--- config.mk ---
export PLATFORM = ihp-sg13g2
export DESIGN_NAME = chunk_out_sched_flat
export DESIGN_NICKNAME = d
export VERILOG_FILES = /design/src/rtl/chunk_out_sched_if.sv /design/src/rtl/chunk_out_sched.sv /design/src/flat_wrapper.sv
export SDC_FILE = /design/constraint.sdc
export NUM_CORES = 1
export LEC_CHECK = 0
export BUFFER_PORTS_ARGS = -buffer_cell sg13g2_buf_2
export CORE_ASPECT_RATIO = 1.1
export CORE_MARGIN = 25
export CORE_UTILIZATION = 54
export CTS_CLUSTER_SIZE = 6
export DETAILED_ROUTE_END_ITERATION = 7
export PLACE_DENSITY = 0.91
export SLEW_MARGIN = 20
export SYNTH_ARGS = -nofsm -noshare
export SYNTH_HDL_FRONTEND = slang
export SYNTH_SLANG_ARGS = --single-unit
export TNS_END_PERCENT = 100
--- constraint.sdc ---
create_clock -name clk -period 4.2 [get_ports clk]
set_clock_uncertainty 0.1 [all_clocks]
set_input_delay 0.21 -clock clk [delete_from_list [all_inputs] [get_ports clk]]
set_output_delay 0.21 -clock clk [all_outputs]
set_load 0.01 [all_outputs]
--- src/rtl/chunk_out_sched_if.sv ---
// Handshake bundle for chunk_out_sched: requester side and chunk stream side.
// master = scheduler, slave = the requesters and the stream sink.
interface chunk_out_sched_if #(
    parameter int NUM_REQ    = 4,
    parameter int CHUNK_BITS = 4,
    parameter int NUM_CHUNKS = 8
);
    localparam int DATA_BITS = NUM_CHUNKS * CHUNK_BITS;
    localparam int SRC_W     = (NUM_REQ > 1) ? $clog2(NUM_REQ) : 1;

    logic [NUM_REQ-1:0]           req;
    logic [NUM_REQ*DATA_BITS-1:0] req_data;
    logic [NUM_REQ-1:0]           ack;
    logic                         out_valid;
    logic                         out_ready;
    logic [CHUNK_BITS-1:0]        out_bits;
    logic                         out_last;
    logic [SRC_W-1:0]             out_src;
    logic                         busy;

    modport master (
        input  req, req_data, out_ready,
        output ack, out_valid, out_bits, out_last, out_src, busy
    );

    modport slave (
        output req, req_data, out_ready,
        input  ack, out_valid, out_bits, out_last, out_src, busy
    );
endinterface

--- src/rtl/chunk_out_sched.sv ---
// Round-robin grant of one requester word, streamed LSB chunk first.
// Optional CHUNK_SCHED_TAG_EN prefixes each word with a winner-index chunk.
module chunk_out_sched #(
    parameter int NUM_REQ    = 4,
    parameter int CHUNK_BITS = 4,
    parameter int NUM_CHUNKS = 8
) (
    input logic              clk,
    input logic              reset,
    chunk_out_sched_if.master bus
);
    localparam int DATA_BITS = NUM_CHUNKS * CHUNK_BITS;
    localparam int SRC_W     = (NUM_REQ > 1) ? $clog2(NUM_REQ) : 1;
    localparam int CNT_W     = (NUM_CHUNKS > 1) ? $clog2(NUM_CHUNKS) : 1;
    localparam logic [CNT_W-1:0] LAST_CNT = CNT_W'(NUM_CHUNKS - 1);
    localparam logic [SRC_W-1:0] LAST_REQ = SRC_W'(NUM_REQ - 1);

`ifdef CHUNK_SCHED_TAG_EN
    if ($clog2(NUM_REQ) > CHUNK_BITS) begin : g_tag_width_chk
        $error("chunk_out_sched: requester index does not fit in one chunk");
    end
`endif

    typedef enum logic [1:0] {
        IDLE = 2'd0,
        TAG  = 2'd1,
        SEND = 2'd2
    } state_e;

    state_e                 state_q, state_d;
    logic [DATA_BITS-1:0]   word_q, word_d;
    logic [CNT_W-1:0]       cnt_q, cnt_d;
    logic [SRC_W-1:0]       last_q, last_d;
    logic [SRC_W-1:0]       src_q, src_d;
    logic [NUM_REQ-1:0]     ack_q, ack_d;

    logic                   win_found;
    logic [SRC_W-1:0]       win_idx;
    int                     arb_idx;

    // Search starts one past the previous winner and wraps mod NUM_REQ.
    always_comb begin
        win_found = 1'b0;
        win_idx   = '0;
        arb_idx   = 0;
        for (int k = 1; k <= NUM_REQ; k++) begin
            arb_idx = int'(last_q) + k;
            if (arb_idx >= NUM_REQ) arb_idx = arb_idx - NUM_REQ;
            if (!win_found && bus.req[arb_idx]) begin
                win_found = 1'b1;
                win_idx   = SRC_W'(arb_idx);
            end
        end
    end

    always_comb begin
        state_d = state_q;
        word_d  = word_q;
        cnt_d   = cnt_q;
        last_d  = last_q;
        src_d   = src_q;
        ack_d   = '0;
        unique case (state_q)
            IDLE: begin
                if (win_found) begin
                    word_d         = bus.req_data[int'(win_idx)*DATA_BITS +: DATA_BITS];
                    last_d         = win_idx;
                    src_d          = win_idx;
                    ack_d[win_idx] = 1'b1;
                    cnt_d          = '0;
`ifdef CHUNK_SCHED_TAG_EN
                    state_d        = TAG;
`else
                    state_d        = SEND;
`endif
                end
            end
            TAG: begin
                if (bus.out_ready) state_d = SEND;
            end
            SEND: begin
                if (bus.out_ready) begin
                    if (cnt_q == LAST_CNT) begin
                        cnt_d   = '0;
                        state_d = IDLE;
                    end else begin
                        cnt_d  = cnt_q + 1'b1;
                        word_d = word_q >> CHUNK_BITS;
                    end
                end
            end
            default: state_d = IDLE;
        endcase
    end

    always_ff @(posedge clk) begin
        if (reset) begin
            state_q <= IDLE;
            word_q  <= '0;
            cnt_q   <= '0;
            last_q  <= LAST_REQ;
            src_q   <= '0;
            ack_q   <= '0;
        end else begin
            state_q <= state_d;
            word_q  <= word_d;
            cnt_q   <= cnt_d;
            last_q  <= last_d;
            src_q   <= src_d;
            ack_q   <= ack_d;
        end
    end

    always_comb begin
        bus.out_bits = '0;
        if (state_q == SEND) bus.out_bits = word_q[CHUNK_BITS-1:0];
`ifdef CHUNK_SCHED_TAG_EN
        if (state_q == TAG) bus.out_bits = CHUNK_BITS'(src_q);
`endif
    end

    assign bus.out_valid = (state_q != IDLE);
    assign bus.out_last  = (state_q == SEND) && (cnt_q == LAST_CNT);
    assign bus.out_src   = src_q;
    assign bus.busy      = (state_q != IDLE);
    assign bus.ack       = ack_q;
endmodule
--- src/flat_wrapper.sv ---
// flat-port wrapper written by rule: the top's interface ports become plain ports
module chunk_out_sched_flat 
#(
    parameter int NUM_REQ    = 4,
    parameter int CHUNK_BITS = 4,
    parameter int NUM_CHUNKS = 8
)
  (clk, reset, bus_req, bus_req_data, bus_out_ready, bus_ack, bus_out_valid, bus_out_bits, bus_out_last, bus_out_src, bus_busy);
  chunk_out_sched_if #(.NUM_REQ(NUM_REQ), .CHUNK_BITS(CHUNK_BITS), .NUM_CHUNKS(NUM_CHUNKS)) bus_i ();
  input logic clk;
  input logic reset;
  input wire logic [$bits(bus_i.req)-1:0] bus_req;
  input wire logic [$bits(bus_i.req_data)-1:0] bus_req_data;
  input wire logic [$bits(bus_i.out_ready)-1:0] bus_out_ready;
  output wire logic [$bits(bus_i.ack)-1:0] bus_ack;
  output wire logic [$bits(bus_i.out_valid)-1:0] bus_out_valid;
  output wire logic [$bits(bus_i.out_bits)-1:0] bus_out_bits;
  output wire logic [$bits(bus_i.out_last)-1:0] bus_out_last;
  output wire logic [$bits(bus_i.out_src)-1:0] bus_out_src;
  output wire logic [$bits(bus_i.busy)-1:0] bus_busy;
  assign bus_i.req = bus_req;
  assign bus_i.req_data = bus_req_data;
  assign bus_i.out_ready = bus_out_ready;
  assign bus_ack = bus_i.ack;
  assign bus_out_valid = bus_i.out_valid;
  assign bus_out_bits = bus_i.out_bits;
  assign bus_out_last = bus_i.out_last;
  assign bus_out_src = bus_i.out_src;
  assign bus_busy = bus_i.busy;
  chunk_out_sched #(.NUM_REQ(NUM_REQ), .CHUNK_BITS(CHUNK_BITS), .NUM_CHUNKS(NUM_CHUNKS)) u_core (.clk(clk), .reset(reset), .bus(bus_i));
endmodule
Word level (Yosys, flattened, before mapping)
Index checks and enable logic that the tools add are counted.
{"block": "word_totals", "output_inout_bits": 13, "input_bits": 135, "reg_bits": 45}
{"block": "classes", "eq_ne": 8, "n_bitwise": 2, "n_lt_le_gt_ge": 10, "n_shift": 1, "mux": 40, "n_reduce_logical": 16, "n_addsub": 9}
{"op": "two-way mux 32 bit", "n": 7}
{"op": "greater-or-equal comparator 32 x 4 -> 1 bit, second input constant", "n": 4}
{"op": "less-than comparator 32 x 4 -> 1 bit, second input constant", "n": 4}
{"op": "indexed part select 128 x 8 -> 32 bit", "n": 1}
{"op": "subtractor 32 x 4 -> 32 bit, second input constant", "n": 4}
{"op": "one-hot mux 32 bit (2 select lines)", "n": 1}
{"op": "two-way mux 2 bit", "n": 8}
{"op": "two-way mux 1 bit", "n": 13}
{"op": "two-way mux 3 bit", "n": 3}
{"op": "binary-select mux 1 bit (select 2 bit)", "n": 4}
{"op": "AND reduction 4 bit", "n": 2}
{"op": "adder 2 x 2 -> 3 bit, second input constant", "n": 2}
{"op": "!= test 2 bit, second input constant", "n": 3}
{"op": "one-hot mux 2 bit (3 select lines)", "n": 1}
{"op": "one-hot mux 3 bit (2 select lines)", "n": 1}
{"op": "logical AND 1 bit", "n": 5}
{"op": "adder 2 x 3 -> 4 bit, second input constant", "n": 1}
{"op": "two-way mux 4 bit", "n": 1}
{"op": "!= test 2 x 1 -> 1 bit, second input constant", "n": 2}
{"op": "nonzero test 2 bit", "n": 2}
{"op": "adder 2 x 1 -> 3 bit, second input constant", "n": 1}
{"op": "adder 3 x 1 -> 3 bit, second input constant", "n": 1}
{"op": "equality test 3 bit, second input constant", "n": 1}
{"op": "zero test 1 bit", "n": 3}
{"op": "10 further kinds", "n": 11}

Depth between registers and ports, before layout
Gate-level depths: netlist of the first run.
{"block": "logic_depth", "depth_word": 20, "ltp_mapped": 9, "ltp_nobuf": 6}

Worst setup path before layout of the first run
Ideal clock, no wire load.
{"block": "synth_timing", "path_type": "input-to-reg", "start": "input bus_req[2]", "end": "register u_core.word_q[23]", "setup_slack_ps": 2706, "stages": 9, "path_buffers": 3, "t_required_ps": 3971, "setup_time_ps": 129, "arrival_time_ps": 1265, "path_cell_list": "buf_8 -> nor4_2 -> nor2_2 -> a21o_1 -> buf_4 -> nor2_2 -> buf_8 -> nand2_1 -> o21ai_1"}
{"block": "synth_via", "elab_chain_len": 16}
{"element": "from (decl)", "line_no": "flat_wrapper.sv:12", "rtl": "input wire logic [$bits(bus_i.req)-1:0] bus_req;"}
{"element": "binary-select mux 1 bit (select 2 bit)", "line_no": "chunk_out_sched.sv:49", "rtl": "if (!win_found && bus.req[arb_idx]) begin"}
{"element": "two-way mux 1 bit (not written as such) (2 in a row)", "line_no": "chunk_out_sched.sv:49"}
{"element": "two-way mux 1 bit", "line_no": "chunk_out_sched.sv:49"}
{"element": "zero test 1 bit", "line_no": "chunk_out_sched.sv:49"}
{"element": "logical AND 1 bit", "line_no": "chunk_out_sched.sv:49"}
{"element": "two-way mux 1 bit", "line_no": "chunk_out_sched.sv:49"}
{"element": "zero test 1 bit", "line_no": "chunk_out_sched.sv:49"}
{"element": "logical AND 1 bit", "line_no": "chunk_out_sched.sv:49"}
{"element": "two-way mux 1 bit", "line_no": "chunk_out_sched.sv:49"}
{"element": "zero test 1 bit", "line_no": "chunk_out_sched.sv:49"}
{"element": "logical AND 1 bit", "line_no": "chunk_out_sched.sv:49"}
{"element": "two-way mux 2 bit", "line_no": "chunk_out_sched.sv:49"}
{"element": "indexed part select 128 x 8 -> 32 bit", "line_no": "chunk_out_sched.sv:66", "rtl": "word_d = bus.req_data[int'(win_idx)*DATA_BITS +: DATA_BITS];"}
{"element": "two-way mux 32 bit", "line_no": "chunk_out_sched.sv:65", "rtl": "if (win_found) begin"}
{"element": "one-hot mux 32 bit (2 select lines)", "line_no": "chunk_out_sched.sv:63", "rtl": "unique case (state_q)"}
{"element": "to (signal assigned)", "line_no": "chunk_out_sched.sv:106", "rtl": "word_q <= word_d;"}
{"element": "to (decl)", "line_no": "chunk_out_sched.sv:31", "rtl": "logic [DATA_BITS-1:0] word_q, word_d;"}
Several ways; a longest one is shown, not always the timed one. The select of a mux whose other input is x is not followed.
A chain may end at the register's enable or synchronous reset.

Worst setup path after layout of the first run
{"block": "layout_timing", "start": "register u_core.last_q[0]", "end": "register u_core.word_q[4]"}
{"block": "layout_via", "elab_chain_len": 19}
{"element": "from (decl)", "line_no": "chunk_out_sched.sv:33", "rtl": "logic [SRC_W-1:0] last_q, last_d;"}
{"element": "from (signal assigned)", "line_no": "chunk_out_sched.sv:108", "rtl": "last_q <= last_d;"}
{"element": "adder 2 x 1 -> 3 bit", "line_no": "chunk_out_sched.sv:47", "rtl": "arb_idx = int'(last_q) + k;"}
{"element": "subtractor 32 x 4 -> 32 bit or greater-or-equal comparator 32 x 4 -> 1 bit (tied branches)", "line_no": "chunk_out_sched.sv:48", "rtl": "if (arb_idx >= NUM_REQ) arb_idx = arb_idx - NUM_REQ;"}
{"element": "two-way mux 32 bit", "line_no": "chunk_out_sched.sv:48"}
{"element": "binary-select mux 1 bit (select 2 bit)", "line_no": "chunk_out_sched.sv:49"}
{"element": "two-way mux 1 bit (not written as such) (2 in a row)", "line_no": "chunk_out_sched.sv:49"}
{"element": "two-way mux 1 bit", "line_no": "chunk_out_sched.sv:49"}
{"element": "zero test 1 bit", "line_no": "chunk_out_sched.sv:49"}
{"element": "logical AND 1 bit", "line_no": "chunk_out_sched.sv:49"}
{"element": "(+2 left out)"}
{"element": "logical AND 1 bit", "line_no": "chunk_out_sched.sv:49"}
{"element": "two-way mux 1 bit", "line_no": "chunk_out_sched.sv:49"}
{"element": "zero test 1 bit", "line_no": "chunk_out_sched.sv:49"}
{"element": "logical AND 1 bit", "line_no": "chunk_out_sched.sv:49"}
{"element": "two-way mux 2 bit", "line_no": "chunk_out_sched.sv:49"}
{"element": "indexed part select 128 x 8 -> 32 bit", "line_no": "chunk_out_sched.sv:66"}
{"element": "two-way mux 32 bit", "line_no": "chunk_out_sched.sv:65"}
{"element": "one-hot mux 32 bit (2 select lines)", "line_no": "chunk_out_sched.sv:63"}
Several ways; a longest one is shown, not always the timed one. The select of a mux whose other input is x is not followed.

==> results of run 1 <==
-- final cells by class --
type | instances | area, um^2 | area share
clock buffer | 9 | 131 | 0.0178
clock inverter | 4 | 21.8 | 0.00297
inverter | 13 | 70.8 | 0.00964
multi-input combinational | 281 | 3010 | 0.410
sequential | 44 | 2160 | 0.294
tie | 44 | 319 | 0.0435
timing repair buffer | 187 | 1630 | 0.222
-- state kept, by name (all words and copies together) (netlist names) --
register	count
u_core.bus.ack	4
u_core.bus.out_src	2
u_core.cnt_q	3
u_core.last_q	2
u_core.state_q	1
u_core.word_q	32
-- critical path: cells and delay by family (launching register included) --
family / cells / cell delay [ns]
and+or+nand+nor: 1 / 0.14
AOI/OAI and AO/OA: 4 / 0.56
buffers and inverters: 3 / 0.75
muxes: 1 / 0.22
DFF: 1 / 0.25
-- timing repair --
action | 4_1_cts | 5_1_grt
hold buffers | 1 | 0
endpoints found under the setup margin | 0 | 0
hold endpoints to repair | 1 | 0
-- stage by stage --
stage | hold slack (ns) | cell area, um^2 | setup slack [ns] | utilization
6_report | 0.0667 | 7340 | 2.06 | 0.749
5_1_grt | 0.0530 | 7340 | 1.88 | 0.749
4_1_cts | 0.0601 | 7340 | 2.08 | 0.749
3_5_place_dp | 0.178 | 7170 | 1.96 | 0.732
3_3_place_gp | 0.172 | 7170 | 2.10 | 0.732
2_1_floorplan | 0.161 | 5880 | 2.71 | -
-- how the worst min path moves through the flow --
| stage | startpoint | to | slack (ns) | depth (start not counted) |
|---|---|---|---|---|
| final | bus_req_data[110] | u_core.word_q[14]$_SDFFE_PP0P_ | 0.07 | 3 |
| after global routing | bus_req_data[102] | u_core.word_q[6]$_SDFFE_PP0P_ | 0.05 | 3 |
| after CTS | bus_req_data[110] | u_core.word_q[14]$_SDFFE_PP0P_ | 0.06 | 3 |
| after detailed placement | u_core.word_q[1]$_SDFFE_PP0P_ | u_core.word_q[1]$_SDFFE_PP0P_ | 0.18 | 2 |
| after global placement | u_core.word_q[1]$_SDFFE_PP0P_ | u_core.word_q[1]$_SDFFE_PP0P_ | 0.17 | 2 |
| after floorplan | u_core.word_q[1]$_SDFFE_PP0P_ | u_core.word_q[1]$_SDFFE_PP0P_ | 0.16 | 2 |
-- layer usage --
layer,GRT usage,wire [um],vias up
Metal5,0,26,-
Metal4,0.00772,1130,2
Metal3,0.145,7370,199
Metal2,0.265,8710,1598
Metal1,-,-,1775
-- cells by family (layout without fill, tap and decap cells) --
logic type,count (synthesis),in the layout,synth area share
AO/OA/AOI/OAI,140,140,0.283
XOR/XNOR,1,1,0.00261
AND/OR/NAND/NOR,112,112,0.164
other,1,44,0.00130
multiplexers,28,28,0.0912
buffers and inverters,50,213,0.0713
flip-flops,44,44,0.387
-- power breakdown --
| group | switching [uW] | internal (uW) | total, uW |
|---|---|---|---|
| registers | 19.9 | 622 | 642 |
| clock network | 94.9 | 81.7 | 177 |
| logic | 136 | 118 | 254 |
-- cell usage in the layout (no fill, tap or decap), drive strengths merged --
master / instances
mux2: 28
and2: 12
and3: 1
a221oi: 44
xor2: 1
nor3: 3
nand3: 6
a21oi: 16
a21o: 15
nor4: 1
or2: 5
nor2b: 1
o21ai: 58
dlygate4sd3: 1
buf: 195
tiehi: 44
or4: 1
nand2: 67
nor2: 9
a22oi: 7
dfrbpq: 44
inv: 17
nand2b: 5
and4: 1
==> qor.yml, run 1 <==
cts:
  cts.sinks: 44
  cts_setup_buffers: 0
  path_clk_slew_ns: 0.05
  cts_tree: "built"
  cts-resized-gates: 0
  h-tree-depth: 3
  insertion_delay_ns: 0.23
  clock_tree.root_cell: "buf_4"
  clockBufferDepth: 2
  cts_made_buffers: 9
floorplanning:
  die_h_um: 157
  fp.dieW_um: 147
  core_area_um2: 9800
  die_area_um2: 23000
  num_tap_cells: 0
  ios: 148
  row_count: 27
  start_util: 0.569
grt:
  grtUsageTotal: 0.100
  grt_antenna_before_repair: 0
  grt_pass1_vias: 3507
  grt_max_degree: 9
  grt_pass1_wl_um: 25300
  grt_overflow_total: 0
timing:
  max_freq_mhz: 466
  fin_crit_sh: 0.510
  min_period_ns: 2.14
  maxSlewViolCount: 0
  rsz0062_at_grt: "no"
  worst_pin_slew_ns: 0.398
  setup_viol: 0
  max_slew_margin: 0.841
  hold_violations: 0
  tns_ns: 0
  drv_fanout: 0
yosys:
  avgSynthCellArea_um2: 14.8
  ys.flop_type: "dfrbpq_1"
  synth_area_um2: 5570
  synth.area.top_cells: "dfrbpq_1 39%, a221oi_1 11%, o21ai_1 9.4%"
  synthCells: 376
  synth.yosys.seq_area_share: 0.387
  ys_ff_latch: 44
  synth_area_leader_cell: "dfrbpq_1"
  synth.most_common_cell: "nand2_1"
  synthTopCellsByCount: "67 x nand2_1, 58 x o21ai_1, 44 x a221oi_1, 44 x dfrbpq_1, 32 x buf_1"
  yosys_warnings: 1
  synth_top_area_frac: 0.387
  synth_cell_types: 27
critical_path:
  critPathMostFrequentCell: "buf_1"
  worstReg2RegEnd: "u_core.word_q[4]$_SDFFE_PP0P_"
  cp-endpoint: "u_core.word_q[4]$_SDFFE_PP0P_"
  path_class: "flop to flop"
  cp.arrival_ns: 2.15
  crit_fanout: 8
  startpoint: "u_core.last_q[0]$_SDFFE_PP1P_"
  cp-start-kind: "flop"
  path_cells: "nand2b_1 -> o21ai_1 -> a221oi_1 -> buf_1 -> buf_1 -> buf_1 -> mux2_1 -> a221oi_1 -> o21ai_1"
  crit-reg2reg-launch: "u_core.last_q[0]$_SDFFE_PP1P_"
  r2r_cells: 9
  ff2ff_setup_slack_ns: 2.06
  required_ns: 4.21
  cp-end-kind: "flop"
  cp_slowest_cell: "buf_1"
  slowest_delay_ns: 0.27
detailed_routing:
  drtPass1Iterations: 5
  drt-initial-drc-count: 392
  routed_via_density: 6.14
  vias: 3574
  wirelength_um: 17200
  wl_per_cell_um: 29.6
  postRouteAntennaNets: 0
  drc: 0
placed_design:
  place_hpwl_um: 14700
  place_congestion: 0.602
  placed_cells: 568
  portBuffers: 147
final_layout:
  fillers: 472
  fin_nets: 715
  area_delta_synth_final_pct: 31.8
  finalNonFillerCells: 582
  drive_gt1_frac: 0.273
  antennaDiodeCount: 0
power:
  power_uw: 1070
  power.leakage_uw: 0.192
  p_per_area_nw_per_um2: 146
  ir_drop_mv: 1.50
job:
  drv_cap: 0
min_path:
  min_path_type: "primary input to flop"
run_status:
  status: "finished clean"
Power figures use the tool's default switching activity.
==> run 2: changes to the inputs <==
- CORE_UTILIZATION: 54 -> 50
- PLACE_DENSITY: 0.91 -> 0.85
- clock period: 4.2 -> 2.17 ns (I/O delays scaled with it)
==> qor.yml, run 2 (same netlist as run 1, synthesis figures left out) <==
final_layout:
  regMostFlops: "u_core.word_q"
  largest_reg_flops: 32
  final_cell_mix: "149 x buf_2, 67 x nand2_1, 58 x o21ai_1"
  fin_util: 0.710
  fin_nets: 726
  drive_gt1_frac: 0.272
  design_area_um2: 7500
  antennaDiodeCount: 0
  mostFrequentLayoutCell: "buf_2"
  area_delta_synth_final_pct: 34.6
floorplanning:
  ios: 148
  start_util: 0.527
  row_count: 28
  fp.dieW_um: 151
  num_tap_cells: 0
  core_area_um2: 10600
  die_h_um: 161
  die_area_um2: 24200
grt:
  grt_pass1_vias: 3687
  grtUsageTotal: 0.0943
  grt_max_degree: 9
  grt_overflow_total: 0
  grt_antenna_before_repair: 0
  grt_pass1_wl_um: 25400
cts:
  hold_buffers: 9
  cts_tree: "built"
  cts_setup_buffers: 0
  path_clk_slew_ns: 0.05
  cts_made_buffers: 9
  cts-resized-gates: 0
  insertion_delay_ns: 0.23
  h-tree-depth: 3
  clockBufferDepth: 2
  clock_tree.root_cell: "buf_4"
  cts.sinks: 44
power:
  p_seq_frac: 0.597
  ir_drop_mv: 3.68
  p_per_area_nw_per_um2: 278
  switching_share: 0.231
  power_frac_clock: 0.162
  p_switching_uw: 482
  power_frac_comb: 0.241
  p_int_uw: 1600
  power.leakage_uw: 0.234
placed_design:
  placed_area_um2: 7200
  place_congestion: 0.630
  portBuffers: 147
  place_ws_ns: 0.310
  place_hpwl_um: 14300
critical_path:
  cp-start-kind: "flop"
  path_class: "flop to flop"
  cp-end-kind: "flop"
  cp.arrival_ns: 1.76
  crit_fanout: 8
  required_ns: 2.17
detailed_routing:
  drc: 0
  vias: 3538
  routed_via_density: 5.97
  drt-initial-drc-count: 300
  drtPass1Iterations: 5
  wl_per_cell_um: 28.7
  wl_metal3_um: 7610
  metal2Wirelength_um: 8660
  wl_metal4_um: 744
  postRouteAntennaNets: 0
  wirelength_um: 17000
timing:
  max_slew_margin: 0.771
  maxSlewViolCount: 0
  drv_fanout: 0
  tns_ns: 0
  setup_ws_ns: 0.415
  holdWs_ns: 0.0305
  worst_pin_slew_ns: 0.574
  setup_viol: 0
  hold_violations: 0
  rsz0062_at_grt: "no"
  max_freq_mhz: 570
  fin_crit_sh: 0.809
  min_period_ns: 1.75
job:
  drv_cap: 0
min_path:
  min_path_type: "primary input to flop"
run_status:
  status: "finished clean"
[run 2: cell count changes in the layout (fill, tap and decap cells not counted)]
cell	previous run	this run
buf_1	39	40
buf_2	147	149
dlygate4sd3_1	1	9
[run 2: power groups by stage]
stage	Combinational (uW)	Sequential, uW	Clock [uW]
floorplan	311	1240	0
global placement	469	1260	0
detailed placement	484	1260	0
CTS	498	1240	345
global route	555	1250	376
finish	503	1240	337
[run 2: cell type report]
cell class                 count  area [um^2]
multi-input combinational    281         3010
clock buffer                   9          131
timing repair buffer         198         1790
tie                           44          319
fill                         533         3070
clock inverter                 4         21.8
inverter                      13         70.8
sequential                    44         2160
[run 2: path summary, 6_finish.rpt]
path                            cells past startpoint                        endpoint  slack [ns]                      startpoint
worst max register to register                      7  u_core.word_q[19]$_SDFFE_PP0P_        0.42   u_core.last_q[0]$_SDFFE_PP1P_
worst min register to register                      2  u_core.word_q[13]$_SDFFE_PP0P_        0.19  u_core.word_q[13]$_SDFFE_PP0P_
worst max-delay path                                7  u_core.word_q[19]$_SDFFE_PP0P_        0.42   u_core.last_q[0]$_SDFFE_PP1P_
worst min-delay path                                3  u_core.word_q[25]$_SDFFE_PP0P_        0.03                bus_req_data[57]
[run 2: through the flow]
step | total power [uW] | cells
global placement | 1720 | 571
finish | 2080 | 593
detailed placement | 1740 | 571
CTS | 2090 | 593
global route | 2180 | 593
floorplan | 1550 | 419
[run 2: routing by layer]
metal,GRT usage,part of all wire
Metal5,0,0
Metal3,0.148,0.45
Metal2,0.234,0.51
Metal4,0.00316,0.044
[run 2: critical path, cell delays in order (launching register included)]
cell and delay (ns):
dfrbpq_1 0.25, nand2b_1 0.14, a22oi_1 0.08, o21ai_1 0.47, buf_1 0.28, a21o_1 0.16, a221oi_1 0.05, o21ai_1 0.09
==> run 3: changes to the inputs <==
- ABC_AREA: not set -> 1
- CORE_UTILIZATION: 50 -> 53
- PLACE_DENSITY: 0.85 -> 0.86
- clock period: 2.17 -> 1.7 ns (I/O delays scaled with it)
==> qor.yml, run 3 <==
run_status:
  status: "finished with violations"
  violations: "setup timing"
final_layout:
  regArea_um2: 2160
  final_cell_mix: "159 x buf_2, 138 x nand2_1, 78 x nand2_2, 54 x a21oi_1, 47 x inv_1"
  multi_input_area_um2: 4060
  mostFrequentLayoutCell: "buf_2"
  largest_reg_flops: 32
  finalNonFillerCells: 801
  fin_nets: 934
  regMostFlops: "u_core.word_q"
  area_delta_synth_final_pct: 35.0
  antennaDiodeCount: 0
  drive_gt1_frac: 0.404
  fillers: 601
critical_path:
  cp.arrival_ns: 1.71
  path_class: "flop to flop"
  slowest_delay_ns: 0.24
  required_ns: 1.71
  cp-end-kind: "flop"
  worstReg2RegEnd: "u_core.word_q[14]$_SDFFE_PP0P_"
  cp_slowest_cell: "dfrbpq_2"
  r2r_cells: 17
  path_cells: "buf_8 -> nand2_2 -> nand2_2 -> nand2_2 -> nand2_2 -> inv_2 -> nand2_2 -> nand2_2 -> nand2_2 -> nor2_2 -> buf_8 -> buf_4 -> nand2_1 -> nor2b_2 -> nand2_1 -> nand2_2 -> a21oi_2"
  crit_fanout: 7
  crit-reg2reg-launch: "u_core.last_q[0]$_SDFFE_PP1P_"
  cp-start-kind: "flop"
  ff2ff_setup_slack_ns: -0.006
  critPathMostFrequentCell: "nand2_2"
power:
  power.leakage_uw: 0.283
  power_uw: 6850
  ir_drop_mv: 11.1
  p_per_area_nw_per_um2: 741
detailed_routing:
  drc: 0
  wl_per_cell_um: 24.2
  drtPass1Iterations: 5
  wl_metal4_um: 1340
  top_layer: "Metal5"
  wl_metal3_um: 7510
  vias: 4383
  wirelength_um: 19400
  postRouteAntennaNets: 0
  routed_via_density: 5.47
  drt-initial-drc-count: 311
  metal2Wirelength_um: 10500
min_path:
  hp-start: "reset"
  holdPathEnd: "u_core.bus.out_src[0]$_SDFFE_PP0P_"
  min_path_type: "primary input to flop"
  worstHoldPathCells: 4
cts:
  cts.sinks: 44
  path_clk_slew_ns: 0.05
  clock_tree.root_cell: "buf_4"
  h-tree-depth: 3
  clockBufferDepth: 2
  insertion_delay_ns: 0.23
  cts_made_buffers: 9
  cts_tree: "built"
placed_design:
  place_congestion: 0.571
  place_ws_ns: -0.125
  portBuffers: 147
  placed_cells: 778
  place_hpwl_um: 15500
timing:
  maxSlewViolCount: 0
  holdWs_ns: 0.0318
  fin_crit_sh: 1.00
  setup_ws_ns: -0.00601
  max_freq_mhz: 586
  worst_pin_slew_ns: 0.263
  min_period_ns: 1.71
  rsz0062_at_grt: "yes"
  drv_fanout: 0
  max_slew_margin: 0.895
  hold_violations: 0
  setup_viol: 1
floorplanning:
  row_count: 31
  core_area_um2: 12700
  num_tap_cells: 0
  ios: 148
  die_h_um: 169
  die_area_um2: 26800
  start_util: 0.542
  fp.dieW_um: 158
yosys:
  synth_top_area_frac: 0.314
  ys_ff_latch: 44
  synth.area.top_cells: "dfrbpq_1 31%, nand2_1 18%, a21oi_1 7.5%"
  yosys_warnings: 1
  ys.flop_type: "dfrbpq_1"
  synthMuxAreaShare: 0
  synthXorXnorAreaFrac: 0.00423
  synth_cell_types: 27
  synth_area_um2: 6860
  synth_comb_area_leader: "simple AND/OR/NAND/NOR gates"
  synth_area_leader_cell: "dfrbpq_1"
  synth.yosys.seq_area_share: 0.314
  synth.most_common_cell: "nand2_1"
  synth-simple-area-share: 0.417
  synth-compound-area-share: 0.143
  synthTopCellsByCount: "172 x nand2_1, 57 x a21oi_1, 47 x nor2b_1"
  synthCells: 566
  avgSynthCellArea_um2: 12.1
grt:
  grtUsageTotal: 0.0902
  grt_max_degree: 9
  grt_antenna_before_repair: 0
  grt_pass1_wl_um: 27700
  grt_overflow_total: 0
  grt_pass1_vias: 4182
job:
  drv_cap: 0
==> run 3: cell count changes in the layout (fill, tap and decap cells not counted), moves of 28 or more <==
| cell | before | now |
|---|---|---|
| nand2_1 | 67 | 138 |
| mux2_1 | 28 | 0 |
| a21oi_2 | 0 | 29 |
| a221oi_1 | 44 | 0 |
| nand2_2 | 0 | 78 |
| nor2b_1 | 1 | 36 |
| o21ai_1 | 58 | 7 |
| inv_1 | 17 | 47 |
| nand3_1 | 6 | 38 |
| a21oi_1 | 16 | 54 |
==> run 3: routing by layer <==
metal   vias up  global-route usage
Metal5        -                   0
Metal4        2                   0
Metal3      193               0.130
Metal2     1945               0.246
Metal1     2243                   -
==> run 3: critical path: cells and delay by family (launching register included) <==
kind	cells	cell delay (ns)
AOI/OAI and AO/OA	1	0.05
DFF	1	0.24
and+or+nand+nor	12	0.82
buffers and inverters	4	0.35
==> run 3: worst max-delay path by stage <==
| stage | startpoint | end | slack [ns] | cells past startpoint |
|---|---|---|---|---|
| final | u_core.last_q[0]$_SDFFE_PP1P_ | u_core.word_q[14]$_SDFFE_PP0P_ | -0.006 | 17 |
| after global routing | u_core.last_q[0]$_SDFFE_PP1P_ | u_core.word_q[14]$_SDFFE_PP0P_ | -0.1 | 17 |
| after CTS | u_core.last_q[1]$_SDFFE_PP1P_ | u_core.word_q[6]$_SDFFE_PP0P_ | 0.003 | 14 |
| after detailed placement | u_core.last_q[0]$_SDFFE_PP1P_ | u_core.word_q[18]$_SDFFE_PP0P_ | -0.12 | 15 |
| after global placement | u_core.last_q[0]$_SDFFE_PP1P_ | u_core.word_q[14]$_SDFFE_PP0P_ | -0.04 | 15 |
| after floorplan | u_core.last_q[0]$_SDFFE_PP1P_ | u_core.word_q[13]$_SDFFE_PP0P_ | 0.16 | 15 |
==> run 3: through the flow <==
| stage | TNS [ns] | utilization | cell area, um^2 |
|---|---|---|---|
| after floorplan | 0 | - | 7170 |
| after global placement | -0.305 | 0.670 | 8470 |
| after detailed placement | -2.10 | 0.670 | 8470 |
| after CTS | 0 | 0.691 | 8740 |
| after global routing | -1.70 | 0.731 | 9250 |
| final | -0.00601 | 0.731 | 9250 |
==> run 3: area by class of cell <==
type / instances / share of cell area
clock inverters: 4 / 0.00235
flip-flops and latches: 44 / 0.233
clock buffers: 9 / 0.0141
multi-input cells: 436 / 0.438
inverters: 46 / 0.0280
tie cells: 44 / 0.0345
repair buffers: 218 / 0.249
==> run 3: cell families after synthesis <==
kind of cell,count (synthesis)
buffers and inverters,85
xor gates and xnor gates,2
DFF,44
and+or+nand+nor,342
AOI/OAI and AO/OA,92
other,1
==> run 3: repair_timing <==
item                                    CTS  global route
pin swaps                                 4            22
endpoints found under the hold margin     2             0
endpoints found under the setup margin   32            32
gates resized for setup                  17            84
hold buffers                              1             0
setup buffers                             1             8
==> run 3: power by group <==
group / switching, uW / internal, uW / total [uW]
registers: 142 / 1930 / 2070
clock network: 247 / 202 / 449
logic: 2230 / 2100 / 4330
total: 2620 / 4230 / 6850
